<file path="config.mk">
export PLATFORM = ihp-sg13g2
export DESIGN_NAME = hssl_tx_framer
export DESIGN_NICKNAME = d
export VERILOG_FILES = /design/src/rtl/hssl_tx_framer_pkg.sv /design/src/rtl/hssl_tx_framer.sv
export SDC_FILE = /design/constraint.sdc
export NUM_CORES = 1
export LEC_CHECK = 0
export ABC_AREA = 1
export BUFFER_PORTS_ARGS = -buffer_cell sg13g2_buf_2
export CAP_MARGIN = 25
export CORE_MARGIN = 24
export CORE_UTILIZATION = 43
export DETAILED_ROUTE_END_ITERATION = 16
export PLACE_DENSITY = 0.75
export SLEW_MARGIN = 20
export SYNTH_ARGS = -nofsm -noshare
export SYNTH_HDL_FRONTEND = slang
export SYNTH_SLANG_ARGS = --single-unit
export TNS_END_PERCENT = 10
</file>
<file path="constraint.sdc">
create_clock -name clk_in -period 2.4 [get_ports clk_in]
set_clock_uncertainty 0.15 [all_clocks]
set_input_delay 0 -clock clk_in [delete_from_list [all_inputs] [get_ports clk_in]]
set_output_delay 0 -clock clk_in [all_outputs]
set_load 0.02 [all_outputs]
</file>
<file path="src/rtl/hssl_tx_framer_pkg.sv">
// rtl/hssl_tx_framer_pkg.sv - shared HSSL code words, FSM state encoding and word-wide CRC-16
package hssl_tx_framer_pkg;

   localparam logic [31:0] IDLE_WORD  = 32'h5050_50BC;
   localparam logic [3:0]  IDLE_K     = 4'b0001;
   localparam logic [31:0] CLKC_WORD  = 32'h1C1C_1C1C;
   localparam logic [3:0]  CLKC_K     = 4'b1111;
   localparam logic [31:0] SOF_WORD   = 32'h0000_00FB;
   localparam logic [3:0]  SOF_K      = 4'b0001;
   localparam logic [7:0]  EOF_KCHAR  = 8'hFD;
   localparam logic [3:0]  EOF_K      = 4'b0001;
   localparam logic [3:0]  DATA_K     = 4'b0000;
   localparam logic [15:0] CRC_INIT   = 16'hFFFF;
   localparam logic [15:0] CRC_POLY   = 16'h1021;

   typedef logic [2:0] state_t;
   localparam state_t ST_LINK_DOWN = 3'd0;
   localparam state_t ST_IDLE      = 3'd1;
   localparam state_t ST_SOF       = 3'd2;
   localparam state_t ST_DATA      = 3'd3;
   localparam state_t ST_EOF       = 3'd4;
   localparam state_t ST_CC        = 3'd5;

   // Byte0 goes first on the wire, so it is folded in first, MSB-first within each byte.
   function automatic logic [15:0] crc16_word(input logic [15:0] crc_in, input logic [31:0] data);
      logic [15:0] c;
      logic        fb;
      c = crc_in;
      for (int b = 0; b < 4; b++) begin
         for (int i = 7; i >= 0; i--) begin
            fb = c[15] ^ data[b*8 + i];
            c  = {c[14:0], 1'b0};
            if (fb) c = c ^ CRC_POLY;
         end
      end
      return c;
   endfunction

endpackage

</file>
<file path="src/rtl/hssl_tx_framer.sv">
// rtl/hssl_tx_framer.sv - HSSL TX framer: SOF/payload/EOF framing, comma idle fill, clock correction
module hssl_tx_framer #(
   parameter int FRAME_WORDS     = 16,
   parameter int CLK_CORR_PERIOD = 4096,
   parameter int CLK_CORR_LEN    = 2
) (
   input  logic        clk_in,
   input  logic        reset_in,
   input  logic        tx_reset_done_in,
   input  logic [31:0] data_in,
   input  logic        vld_in,
   input  logic        last_in,
   output logic        rdy_out,
   output logic [31:0] tx_data_out,
   output logic [3:0]  tx_charisk_out,
   output logic        frame_abort_out
);
   import hssl_tx_framer_pkg::*;

   localparam int TW = $clog2(CLK_CORR_PERIOD);

   state_t        state_q, state_d;
   logic          ret_data_q, ret_data_d;
   logic [7:0]    count_q, count_d;
   logic [15:0]   crc_q, crc_d;
   logic [1:0]    cc_cnt_q, cc_cnt_d;
   logic [TW-1:0] cc_timer_q, cc_timer_d;
   logic          cc_pending_q, cc_pending_d;
   logic [31:0]   tx_data_q, tx_data_d;
   logic [3:0]    tx_charisk_q, tx_charisk_d;
   logic          abort_q, abort_d;
   logic          accept, cc_take, cc_wrap;

   assign rdy_out         = tx_reset_done_in & (state_q == ST_DATA) & ~cc_pending_q;
   assign accept          = vld_in & rdy_out;
   assign tx_data_out     = tx_data_q;
   assign tx_charisk_out  = tx_charisk_q;
   assign frame_abort_out = abort_q;
   assign cc_wrap         = (cc_timer_q == TW'(CLK_CORR_PERIOD - 1));

   always_comb begin
      state_d      = state_q;
      ret_data_d   = ret_data_q;
      count_d      = count_q;
      crc_d        = crc_q;
      cc_cnt_d     = cc_cnt_q;
      tx_data_d    = IDLE_WORD;
      tx_charisk_d = IDLE_K;
      abort_d      = 1'b0;
      cc_take      = 1'b0;

      // Losing the link mid-frame drops the frame; the EOF code is never sent for it.
      if (!tx_reset_done_in) begin
         state_d = ST_LINK_DOWN;
         abort_d = (state_q == ST_SOF) || (state_q == ST_DATA) || (state_q == ST_EOF) ||
                   ((state_q == ST_CC) && ret_data_q);
      end else begin
         case (state_q)
            ST_LINK_DOWN: state_d = ST_IDLE;
            ST_IDLE: begin
               if (cc_pending_q) begin
                  state_d    = ST_CC;
                  ret_data_d = 1'b0;
                  cc_cnt_d   = 2'd0;
                  cc_take    = 1'b1;
               end else if (vld_in) begin
                  state_d = ST_SOF;
               end
            end
            ST_SOF: begin
               tx_data_d    = SOF_WORD;
               tx_charisk_d = SOF_K;
               count_d      = 8'd0;
               crc_d        = CRC_INIT;
               state_d      = ST_DATA;
            end
            ST_DATA: begin
               if (accept) begin
                  tx_data_d    = data_in;
                  tx_charisk_d = DATA_K;
                  count_d      = count_q + 8'd1;
                  crc_d        = crc16_word(crc_q, data_in);
                  if (last_in || (count_q == 8'(FRAME_WORDS - 1))) state_d = ST_EOF;
               end else if (cc_pending_q) begin
                  state_d    = ST_CC;
                  ret_data_d = 1'b1;
                  cc_cnt_d   = 2'd0;
                  cc_take    = 1'b1;
               end
            end
            ST_EOF: begin
               tx_data_d    = {crc_q, count_q, EOF_KCHAR};
               tx_charisk_d = EOF_K;
               state_d      = ST_IDLE;
            end
            ST_CC: begin
               tx_data_d    = CLKC_WORD;
               tx_charisk_d = CLKC_K;
               if (cc_cnt_q == 2'(CLK_CORR_LEN - 1)) begin
                  state_d = ret_data_q ? ST_DATA : ST_IDLE;
               end else begin
                  cc_cnt_d = cc_cnt_q + 2'd1;
               end
            end
            default: state_d = ST_LINK_DOWN;
         endcase
      end
   end

   always_comb begin
      cc_timer_d   = cc_timer_q;
      cc_pending_d = cc_pending_q;
      if (!tx_reset_done_in || (state_q == ST_LINK_DOWN)) begin
         cc_timer_d   = '0;
         cc_pending_d = 1'b0;
      end else begin
         cc_timer_d   = cc_wrap ? '0 : cc_timer_q + TW'(1);
         cc_pending_d = cc_wrap | (cc_pending_q & ~cc_take);
      end
   end

   always_ff @(posedge clk_in or posedge reset_in) begin
      if (reset_in) begin
         state_q      <= ST_LINK_DOWN;
         ret_data_q   <= 1'b0;
         count_q      <= 8'd0;
         crc_q        <= CRC_INIT;
         cc_cnt_q     <= 2'd0;
         cc_timer_q   <= '0;
         cc_pending_q <= 1'b0;
         tx_data_q    <= IDLE_WORD;
         tx_charisk_q <= IDLE_K;
         abort_q      <= 1'b0;
      end else begin
         state_q      <= state_d;
         ret_data_q   <= ret_data_d;
         count_q      <= count_d;
         crc_q        <= crc_d;
         cc_cnt_q     <= cc_cnt_d;
         cc_timer_q   <= cc_timer_d;
         cc_pending_q <= cc_pending_d;
         tx_data_q    <= tx_data_d;
         tx_charisk_q <= tx_charisk_d;
         abort_q      <= abort_d;
      end
   end

endmodule

</file>
==> results of run 1 <==
-- how the worst max path moves through the flow --
| stage | end | slack, ns | cells after the start |
|---|---|---|---|
| floorplan | count_q[7] | 0.50 | 12 |
| global placement | crc_q[7] | 0.1 | 12 |
| detailed placement | crc_q[7] | 0.04 | 12 |
| CTS | crc_q[7] | 0.03 | 12 |
| global route | crc_q[15] | 0.09 | 13 |
| finish | crc_q[7] | 0.25 | 14 |
-- logic make-up (layout without fill, tap and decap cells) --
group / Yosys count / count (layout) / share of synthesized area, %
AOI/OAI and AO/OA: 73 / 73 / 8.64
xor gates and xnor gates: 80 / 80 / 13.8
buffers and inverters: 91 / 247 / 6.65
DFF: 78 / 78 / 45.5
and+or+nand+nor: 259 / 259 / 25.4
-- critical path, stage by stage (launching register included) --
cell and delay, ns:
dfrbpq_1 0.22, xnor2_1 0.24, nand2_2 0.10, nand2_2 0.07, xnor2_1 0.18, xnor2_1 0.14, buf_2 0.14, xnor2_1 0.15
nand3b_1 0.14, nand2_2 0.12, nand2_2 0.07, nand2_2 0.08, nand2_1 0.04, nand3_1 0.13, nand2_1 0.06
-- cell usage in the layout, fill, tap and decap left out, types with 26 or more instances in the layout --
| master | instances |
|---|---|
| a21oi_1 | 26 |
| nand2_2 | 28 |
| dlygate4sd3_1 | 43 |
| buf_2 | 75 |
| inv_1 | 76 |
| buf_1 | 33 |
| xnor2_1 | 61 |
| nand3_1 | 32 |
| o21ai_1 | 26 |
| nor2_1 | 48 |
| dfrbpq_1 | 78 |
| nand2_1 | 117 |
-- metal layers --
layer | part of all wire (%) | vias to the layer above | wire (µm) | GRT usage, %
Metal1 | - | 2219 | - | -
Metal2 | 50 | 2016 | 9320 | 17.8
Metal3 | 46 | 131 | 8570 | 11.5
Metal4 | 4.8 | 0 | 911 | 0
Metal5 | 0 | - | 0 | 0
-- sequential cells by signal, summed over array words and instances, names as in the netlist, 2 cells and up --
| signal | cells |
|---|---|
| crc_q | 16 |
| state_q | 3 |
| tx_data_out | 32 |
| count_q | 8 |
| cc_cnt_q | 2 |
| cc_timer_q | 12 |
| tx_charisk_out | 2 |
-- what timing repair did --
action                                  in CTS  in global routing
setup buffers                                0                  3
endpoints found under the setup margin       0                  9
endpoints found under the hold margin       52                  0
hold buffers                                43                  0
-- power by group through the flow --
stage	clock, mW	sequential [mW]	combinational, mW
after floorplan	0	2.17	2.64
after global placement	0	2.17	3.20
after detailed placement	0	2.17	3.32
after CTS	1.43	2.16	3.41
after global routing	1.48	2.17	3.80
final	1.41	2.16	3.49
-- final cells by class --
| cell class | count | area [µm²] |
|---|---|---|
| Clock buffer | 17 | 749 |
| Fill cell | 1028 | 8360 |
| Inverter | 77 | 428 |
| Timing Repair Buffer | 151 | 1620 |
| Clock inverter | 2 | 10.9 |
| Multi-Input combinational cell | 412 | 4020 |
| Sequential cell | 78 | 3820 |
==> results.py, run 1 <==
metrics = {
    "pwr": {
        "power_leakage_nw": 597,
        "pwr-share-comb_pct": 49.5,
        "cellPowerDensity_nw_per_um2": 663,
        "power_mw": 7.06,
        "p_switching_mw": 2.64,
        "power_frac_seq_pct": 30.6,
        "pwr-share-clk_pct": 20.0,
        "internal_power_mw": 4.43,
        "ir_worst_vdd_mv": 42.3,
        "swShare_pct": 37.3,
    },
    "floorplan": {
        "row_count": 36,
        "die_area_um2": 35300,
        "core_um2": 19000,
        "start_util_pct": 44.2,
        "ios": 75,
        "tap_cells": 0,
        "die_y_um": 188,
        "die_x_um": 188,
    },
    "critical_path": {
        "worstSetupEndpointType": "flip-flop",
        "reg2reg_to": "crc_q[7]",
        "crit_type": "reg -> reg",
        "rrSetupSlack_ns": 0.25,
        "critPathArrivalTime_ns": 2.17,
        "critPathMaxFanout": 5,
        "critPathLaunch": "crc_q[13]",
        "r2r-start": "crc_q[13]",
        "cp-start-kind": "flip-flop",
        "cp_data_required_time_ns": 2.42,
        "reg2reg_depth": 14,
    },
    "hold_path": {
        "hp-class": "in -> reg",
        "hold_depth": 3,
        "whs_endpoint": "tx_data_out[3]",
        "hold_start": "data_in[3]",
    },
    "placed_design": {
        "gp_congestion": 0.547,
        "hpwl_um": 14800,
        "placed_cells": 672,
        "place_area_um2": 9160,
        "portBuffers": 74,
        "pre_cts_slack_ns": 0.0439,
    },
    "detailed_routing": {
        "avgRoutedWirePerCell_um": 25.5,
        "totalWireLength_um": 18800,
        "vias": 4366,
        "drt.antenna.violating_nets": 0,
        "drt_first_pass_iters": 4,
        "route.detailed.drc": 0,
        "viasPerCell": 5.92,
        "drtIter0Drc": 253,
    },
    "synth": {
        "syn-cell-area_um2": 8400,
        "synthDistinctLibCells": 28,
        "syn_inst": 581,
        "synth_top_area_share_pct": 45.5,
        "syn_area_per_cell_um2": 14.5,
        "synthFlopType": "dfrbpq_1",
        "synth.yosys.seq_area_share_pct": 45.5,
        "ys_ff_latch": 78,
        "yosysMostFrequentCell": "nand2_1",
        "synthTopCellsByCount": "nand2_1 (117), dfrbpq_1 (78), inv_1 (74), xnor2_1 (61), nor2_1 (48)",
        "ys_warn_count": 1,
        "synth.top_cells.by_area": "dfrbpq_1 (45%), xnor2_1 (11%), nand2_1 (10%), inv_1 (4.8%), nor2_1 (4.1%)",
        "synth_top_cell_by_area": "dfrbpq_1",
        "syn_nets": 618,
    },
    "cts": {
        "path_clk_slew_ns": 0.03,
        "cts_tree": "built",
        "cts.htree.levels": 4,
        "cts_buffers": 17,
        "worstSkewPairLatency_ns": 0.29,
        "cts.sinks": 78,
        "root_buffer": "buf_8",
        "clockBufferDepth": 2,
        "cts_resized": 0,
    },
    "global_routing": {
        "overflow": 0,
        "grt_pass1_vias": 4406,
        "grt_pass1_wl_um": 29000,
        "grt_start_max_net_pins": 17,
        "antenna_found_initial": 0,
        "grt_util_all_layers_pct": 7.15,
    },
    "sta": {
        "drv_fanout": 1,
        "setup_tns_ns": 0,
        "rsz0062_at_grt": "no",
        "maxSlewHeadroom_pct": 88.7,
        "hold_violations": 0,
        "worstMarginPinSlew_ns": 0.284,
        "fin_crit_sh_pct": 89.6,
        "maxSlewViolCount": 0,
        "fin_hold_ws_ns": 0.0633,
        "fmax_mhz": 465,
        "fin_crit_ns": 2.15,
        "worst_slack_ns": 0.249,
        "setup_viol": 0,
    },
    "finish": {
        "area_growth_pct": 26.8,
        "drive_above_1_share_pct": 17.1,
        "design_area_um2": 10700,
        "num_antenna_cells": 0,
        "final_util_pct": 56.0,
        "nNetsFinal": 774,
        "finalNonFillerCells": 737,
    },
    "outcome": {
        "violations": "max-fanout violations",
        "status": "finished with violations",
    },
    "flow_run": {
        "max-cap-violations": 0,
    },
}
Power figures use the tool's default switching activity.
==> run 2: changes to the inputs <==
--- a/config.mk
+++ b/config.mk
@@ -12,6 +12,7 @@
 export CORE_UTILIZATION = 43
 export DETAILED_ROUTE_END_ITERATION = 16
 export PLACE_DENSITY = 0.75
+export SETUP_SLACK_MARGIN = 0.4
 export SLEW_MARGIN = 20
 export SYNTH_ARGS = -nofsm -noshare
 export SYNTH_HDL_FRONTEND = slang
==> run 2 against run 1 <==
Net effect: the run still ends with max-fanout violations unresolved; flip-flop and latch count stayed put; core utilization is 2.1 points higher; critical path depth is 1 lower.
==> results.py, run 2 (synthesized netlist as in run 1, its figures left out) <==
metrics = {
    "detailed_routing": {
        "drt_first_pass_iters": 5,
        "totalWireLength_um": 19500,
        "wl_metal4_um": 987,
        "drtIter0Drc": 306,
        "metal3_length_um": 8770,
        "route.detailed.drc": 0,
        "vias": 4584,
        "avgRoutedWirePerCell_um": 25.1,
        "drt.antenna.violating_nets": 0,
        "viasPerCell": 5.88,
        "metal2_length_um": 9780,
    },
    "global_routing": {
        "grt_pass1_vias": 4429,
        "antenna_found_initial": 0,
        "overflow": 0,
        "grt_pass1_wl_um": 29300,
        "grt_start_max_net_pins": 17,
        "grt_util_all_layers_pct": 7.22,
    },
    "pwr": {
        "cellPowerDensity_nw_per_um2": 684,
        "power_leakage_nw": 581,
        "power_mw": 7.55,
        "ir_worst_vdd_mv": 11.5,
    },
    "floorplan": {
        "start_util_pct": 44.2,
        "die_area_um2": 35300,
        "die_x_um": 188,
        "core_um2": 19000,
        "ios": 75,
        "row_count": 36,
        "tap_cells": 0,
        "die_y_um": 188,
    },
    "critical_path": {
        "reg2reg_depth": 13,
        "cp_data_required_time_ns": 2.40,
        "cp_common_cell": "xnor2_1",
        "critical_path.max_stage_delay_ns": 0.21,
        "reg2reg_to": "crc_q[1]",
        "worstSetupEndpointType": "flip-flop",
        "rrSetupSlack_ns": 0.41,
        "cpLargestDelayFamily": "XOR/XNOR gates",
        "critPathSlowestCell": "dfrbpq_2",
        "cp-start-kind": "flip-flop",
        "critPathArrivalTime_ns": 1.99,
        "r2r-start": "crc_q[13]",
        "critPathMaxFanout": 4,
        "path_buf_inv": 3,
        "worstPathCellList": "xnor2_1 -> nand2_2 -> nand2_2 -> xnor2_1 -> buf_1 -> buf_2 -> xnor2_1 -> xnor2_1 -> buf_1 -> nand3_1 -> nand3_1 -> nand3_1 -> o21ai_1",
        "crit_type": "reg -> reg",
    },
    "finish": {
        "area_growth_pct": 31.5,
        "mostFrequentLayoutCells": "nand2_1 (109), buf_2 (86), inv_1 (74), dfrbpq_1 (73), buf_1 (63)",
        "layout_commonest_cell": "nand2_1",
        "num_antenna_cells": 0,
        "largest_reg_flops": 32,
        "final_util_pct": 58.1,
        "nNetsFinal": 816,
        "drive_above_1_share_pct": 20.2,
    },
    "sta": {
        "fin_crit_sh_pct": 82.8,
        "setup_viol": 0,
        "setup_tns_ns": 0,
        "maxSlewViolCount": 0,
        "worstMarginPinSlew_ns": 0.290,
        "hold_violations": 0,
        "maxSlewHeadroom_pct": 88.4,
        "fin_crit_ns": 1.99,
        "rsz0062_at_grt": "yes",
        "drv_fanout": 1,
        "fmax_mhz": 503,
        "worst_slack_ns": 0.413,
    },
    "placed_design": {
        "pre_cts_slack_ns": 0.0439,
        "portBuffers": 74,
        "gp_congestion": 0.547,
        "hpwl_um": 14800,
    },
    "cts": {
        "cts.htree.levels": 4,
        "path_clk_slew_ns": 0.03,
        "worstSkewPairLatency_ns": 0.30,
        "cts_buffers": 17,
        "cts_tree": "built",
        "clockBufferDepth": 2,
        "root_buffer": "buf_8",
        "cts.sinks": 78,
    },
    "hold_path": {
        "whs_endpoint": "tx_data_out[3]",
        "hold_start": "data_in[3]",
        "hold_depth": 3,
        "hp-class": "in -> reg",
    },
    "flow_run": {
        "max-cap-violations": 0,
    },
    "outcome": {
        "status": "finished with violations",
        "violations": "max-fanout violations",
    },
}
==> run 2: changes by cell type in the layout (fill, tap and decap cells not counted), sizes merged <==
cell  delta
buf     +42
==> run 2: timing repair <==
action	CTS	global route
endpoints found under the hold margin	52	0
setup buffers	9	36
pin swaps	7	37
gates resized for setup	1	22
setup endpoints to repair	12	40
hold buffers	43	0
==> run 2: how the worst max path moves through the flow <==
stage	startpoint	endpoint	slack, ns	depth (start not counted)
after global routing	crc_q[13]	crc_q[1]	0.32	13
after global placement	crc_q[13]	crc_q[7]	0.1	12
after detailed placement	crc_q[13]	crc_q[7]	0.04	12
after CTS	state_q[1]	crc_q[1]	0.39	11
final	crc_q[13]	crc_q[1]	0.41	13
after floorplan	state_q[1]	count_q[7]	0.50	12
==> run 2: layout make-up <==
cell class	count	area, µm²
clock buffer	17	749
multi-input combinational	412	4070
clock inverter	2	10.9
sequential	78	3830
timing repair buffer	193	1950
inverter	77	432
fill	995	7960
==> run 2: tightest hold or removal path, stage by stage <==
cell and delay [ns]:
dlygate4sd3_1 0.34, buf_2 0.09, nor2_1 0.04
==> run 2: metal layers <==
layer / global-route usage (%) / up-vias / share of wire (%)
Metal2: 18.0 / 2111 / 50
Metal3: 11.6 / 172 / 45
Metal5: 0 / - / 0
Metal1: - / 2301 / -
Metal4: 0 / 0 / 5.1
==> run 2: power by group <==
part | internal (mW) | switching, mW
Sequential | 2.07 | 0.0902
Clock | 0.999 | 0.418
Combinational | 1.67 | 2.31
Total | 4.74 | 2.81
==> run 2: metrics by stage <==
stage	hold WS, ns	cells	area [µm²]
detailed placement	-0.00414	672	9160
global route	0.0455	779	11000
floorplan	-0.0941	581	8400
global placement	-0.00366	672	9160
finish	0.0565	779	11000
CTS	0.0325	743	10700
==> run 3: changes to the inputs <==
--- a/config.mk
+++ b/config.mk
@@ -11,7 +11,7 @@
 export CORE_MARGIN = 24
 export CORE_UTILIZATION = 43
 export DETAILED_ROUTE_END_ITERATION = 16
-export PLACE_DENSITY = 0.75
+export PLACE_DENSITY = 0.77
 export SETUP_SLACK_MARGIN = 0.4
 export SLEW_MARGIN = 20
 export SYNTH_ARGS = -nofsm -noshare
==> constraint.sdc (replaced) <==
create_clock -name clk_in -period 1.75 [get_ports clk_in]
set_clock_uncertainty 0.15 [all_clocks]
set_input_delay 0 -clock clk_in [delete_from_list [all_inputs] [get_ports clk_in]]
set_output_delay 0 -clock clk_in [all_outputs]
set_load 0.02 [all_outputs]
==> run 3 against run 2 <==
Net effect: the run ends with max-fanout violations, negative setup slack unresolved; sequential share of layout area down 1.5 points; first-iteration DRC count up 57%; final cell count up 5.0%; register-to-register slack worse by 0.66 ns; via count up 8.4%; sequential power up 38%; die area unchanged; worst hold slack better by 0.0058 ns; worst setup slack worse by 0.66 ns; largest cell class unchanged; critical path depth up 3; highest routed layer is now Metal5.
==> results.py, run 3 (synthesized netlist as in run 1, its figures left out) <==
metrics = {
    "pwr": {
        "pwr-share-clk_pct": 17.4,
        "cellPowerDensity_nw_per_um2": 965,
        "p_switching_mw": 4.29,
        "swShare_pct": 38.5,
        "power_frac_seq_pct": 26.7,
        "internal_power_mw": 6.86,
        "power_leakage_nw": 567,
        "pwr-share-comb_pct": 56.0,
        "power_mw": 11.1,
        "ir_worst_vdd_mv": 16.4,
    },
    "finish": {
        "area_growth_pct": 37.6,
        "n_fill_cell": 923,
        "mostFrequentLayoutCells": "buf_1 (100), buf_2 (91), nand2_1 (74), nand2_2 (71), dfrbpq_1 (70)",
        "design_area_um2": 11600,
        "largest_reg_flops": 32,
        "drive_above_1_share_pct": 28.2,
        "layout_commonest_cell": "buf_1",
        "num_antenna_cells": 0,
        "nNetsFinal": 855,
        "final_util_pct": 60.8,
    },
    "hold_path": {
        "hold_depth": 3,
        "hold_start": "data_in[3]",
        "hp-class": "in -> reg",
    },
    "placed_design": {
        "gp_congestion": 0.535,
        "place_area_um2": 9590,
        "portBuffers": 74,
        "hpwl_um": 15800,
    },
    "critical_path": {
        "worstPathCellList": "xnor2_1 -> buf_2 -> buf_1 -> xnor2_1 -> nand2_1 -> nand2_2 -> nand2_1 -> nand2_2 -> xnor2_1 -> inv_2 -> nand3_1 -> buf_1 -> nand3_1 -> nand3_1 -> nand3_1 -> nand2_1",
        "cp_data_required_time_ns": 1.77,
        "cpLargestDelayFamily": "simple AND/OR/NAND/NOR gates",
        "critPathMaxFanout": 4,
        "path_buf_inv": 4,
        "critical_path.max_stage_delay_ns": 0.20,
        "critPathArrivalTime_ns": 2.02,
        "critPathSlowestCell": "dfrbpq_2",
        "cp-start-kind": "flip-flop",
        "cp_common_cell": "nand3_1",
        "critPathLaunch": "crc_q[15]",
        "r2r-start": "crc_q[15]",
        "crit_type": "reg -> reg",
        "worstSetupEndpointType": "flip-flop",
        "worst-path-stages": 16,
        "reg2reg_depth": 16,
    },
    "cts": {
        "cts.sinks": 78,
        "path_clk_slew_ns": 0.03,
        "root_buffer": "buf_8",
        "cts.htree.levels": 4,
        "cts_tree": "built",
        "clockBufferDepth": 2,
        "cts_buffers": 17,
        "worstSkewPairLatency_ns": 0.30,
    },
    "detailed_routing": {
        "drtIter0Drc": 479,
        "viasPerCell": 6.08,
        "vias": 4970,
        "avgRoutedWirePerCell_um": 26.6,
        "drt_first_pass_iters": 5,
        "drt.antenna.violating_nets": 0,
        "route.detailed.drc": 0,
        "totalWireLength_um": 21800,
    },
    "global_routing": {
        "grt_util_all_layers_pct": 8.08,
        "overflow": 0,
        "grt_start_max_net_pins": 17,
        "grt_pass1_vias": 4729,
        "antenna_found_initial": 0,
        "grt_pass1_wl_um": 32700,
    },
    "sta": {
        "fin_hold_ws_ns": 0.0623,
        "hold_violations": 0,
        "setup_viol": 16,
        "fmax_mhz": 499,
        "worst_slack_ns": -0.252,
        "rsz0062_at_grt": "yes",
        "worstMarginPinSlew_ns": 0.422,
        "drv_fanout": 1,
        "fin_crit_sh_pct": 114,
        "maxSlewHeadroom_pct": 83.2,
        "maxSlewViolCount": 0,
        "fin_crit_ns": 2.00,
    },
    "floorplan": {
        "row_count": 36,
        "die_y_um": 188,
        "tap_cells": 0,
        "core_um2": 19000,
        "die_x_um": 188,
        "ios": 75,
        "start_util_pct": 44.2,
        "die_area_um2": 35300,
    },
    "flow_run": {
        "max-cap-violations": 0,
    },
    "outcome": {
        "status": "finished with violations",
        "violations": "max-fanout violations, negative setup slack",
    },
}
run 3: changes by cell type in the layout (fill, tap and decap cells not counted), sizes merged:
cell / delta
dlygate4sd3: -7
buf: +46
run 3: through the flow:
| stage | setup WS [ns] | instances | setup TNS [ns] |
|---|---|---|---|
| floorplan | -0.0321 | 581 | -0.103 |
| global placement | -0.159 | 722 | -0.938 |
| detailed placement | -0.248 | 722 | -2.65 |
| CTS | -0.138 | 807 | -1.58 |
| global route | -0.391 | 818 | -5.32 |
| finish | -0.252 | 818 | -3.07 |
run 3: worst paths after layout:
path | to | slack, ns
max in group asynchronous | tx_data_out[22] | 0.55
min | tx_data_out[3] | 0.06
max | crc_q[13] | -0.25
max reg2reg | crc_q[13] | -0.25
min reg2reg | cc_timer_q[0] | 0.12
min in group asynchronous | crc_q[9] | 0.32
run 3: layer usage:
layer | track usage [%] | wire length, µm
Metal2 | 21.0 | 10800
Metal3 | 12.2 | 9140
Metal4 | 0.112 | 1790
Metal5 | 0 | 60
run 3: repair_timing:
item	CTS	global route
hold buffers	36	0
gates resized for setup	55	35
endpoints found under the setup margin	63	70
pin swaps	44	44
endpoints found under the hold margin	59	0
setup buffers	30	11
run 3: power by group through the flow:
stage                     Clock, mW  Sequential (mW)  Combinational, mW
after floorplan                   0             2.97               3.71
after global placement            0             2.96               4.93
after detailed placement          0             2.97               5.18
after CTS                      1.95             2.96               5.81
after global routing           2.03             3.00               6.74
final                          1.94             2.97               6.24
run 3: area by class of cell:
type	count	area [µm²]	area share, %
Clock buffer	17	749	6.48
Sequential cell	78	3840	33.2
Clock inverter	2	10.9	0.0942
Multi-Input combinational cell	412	4250	36.8
Timing Repair Buffer	232	2230	19.3
Inverter	77	483	4.18
run 3: worst reg2reg max path, stage by stage (launching register included):
cell and delay (ns):
dfrbpq_2 0.20, xnor2_1 0.10, buf_2 0.12, buf_1 0.11, xnor2_1 0.13, nand2_1 0.09
nand2_2 0.06, nand2_1 0.07, nand2_2 0.08, xnor2_1 0.18, inv_2 0.08, nand3_1 0.08
buf_1 0.09, nand3_1 0.13, nand3_1 0.07, nand3_1 0.09, nand2_1 0.04
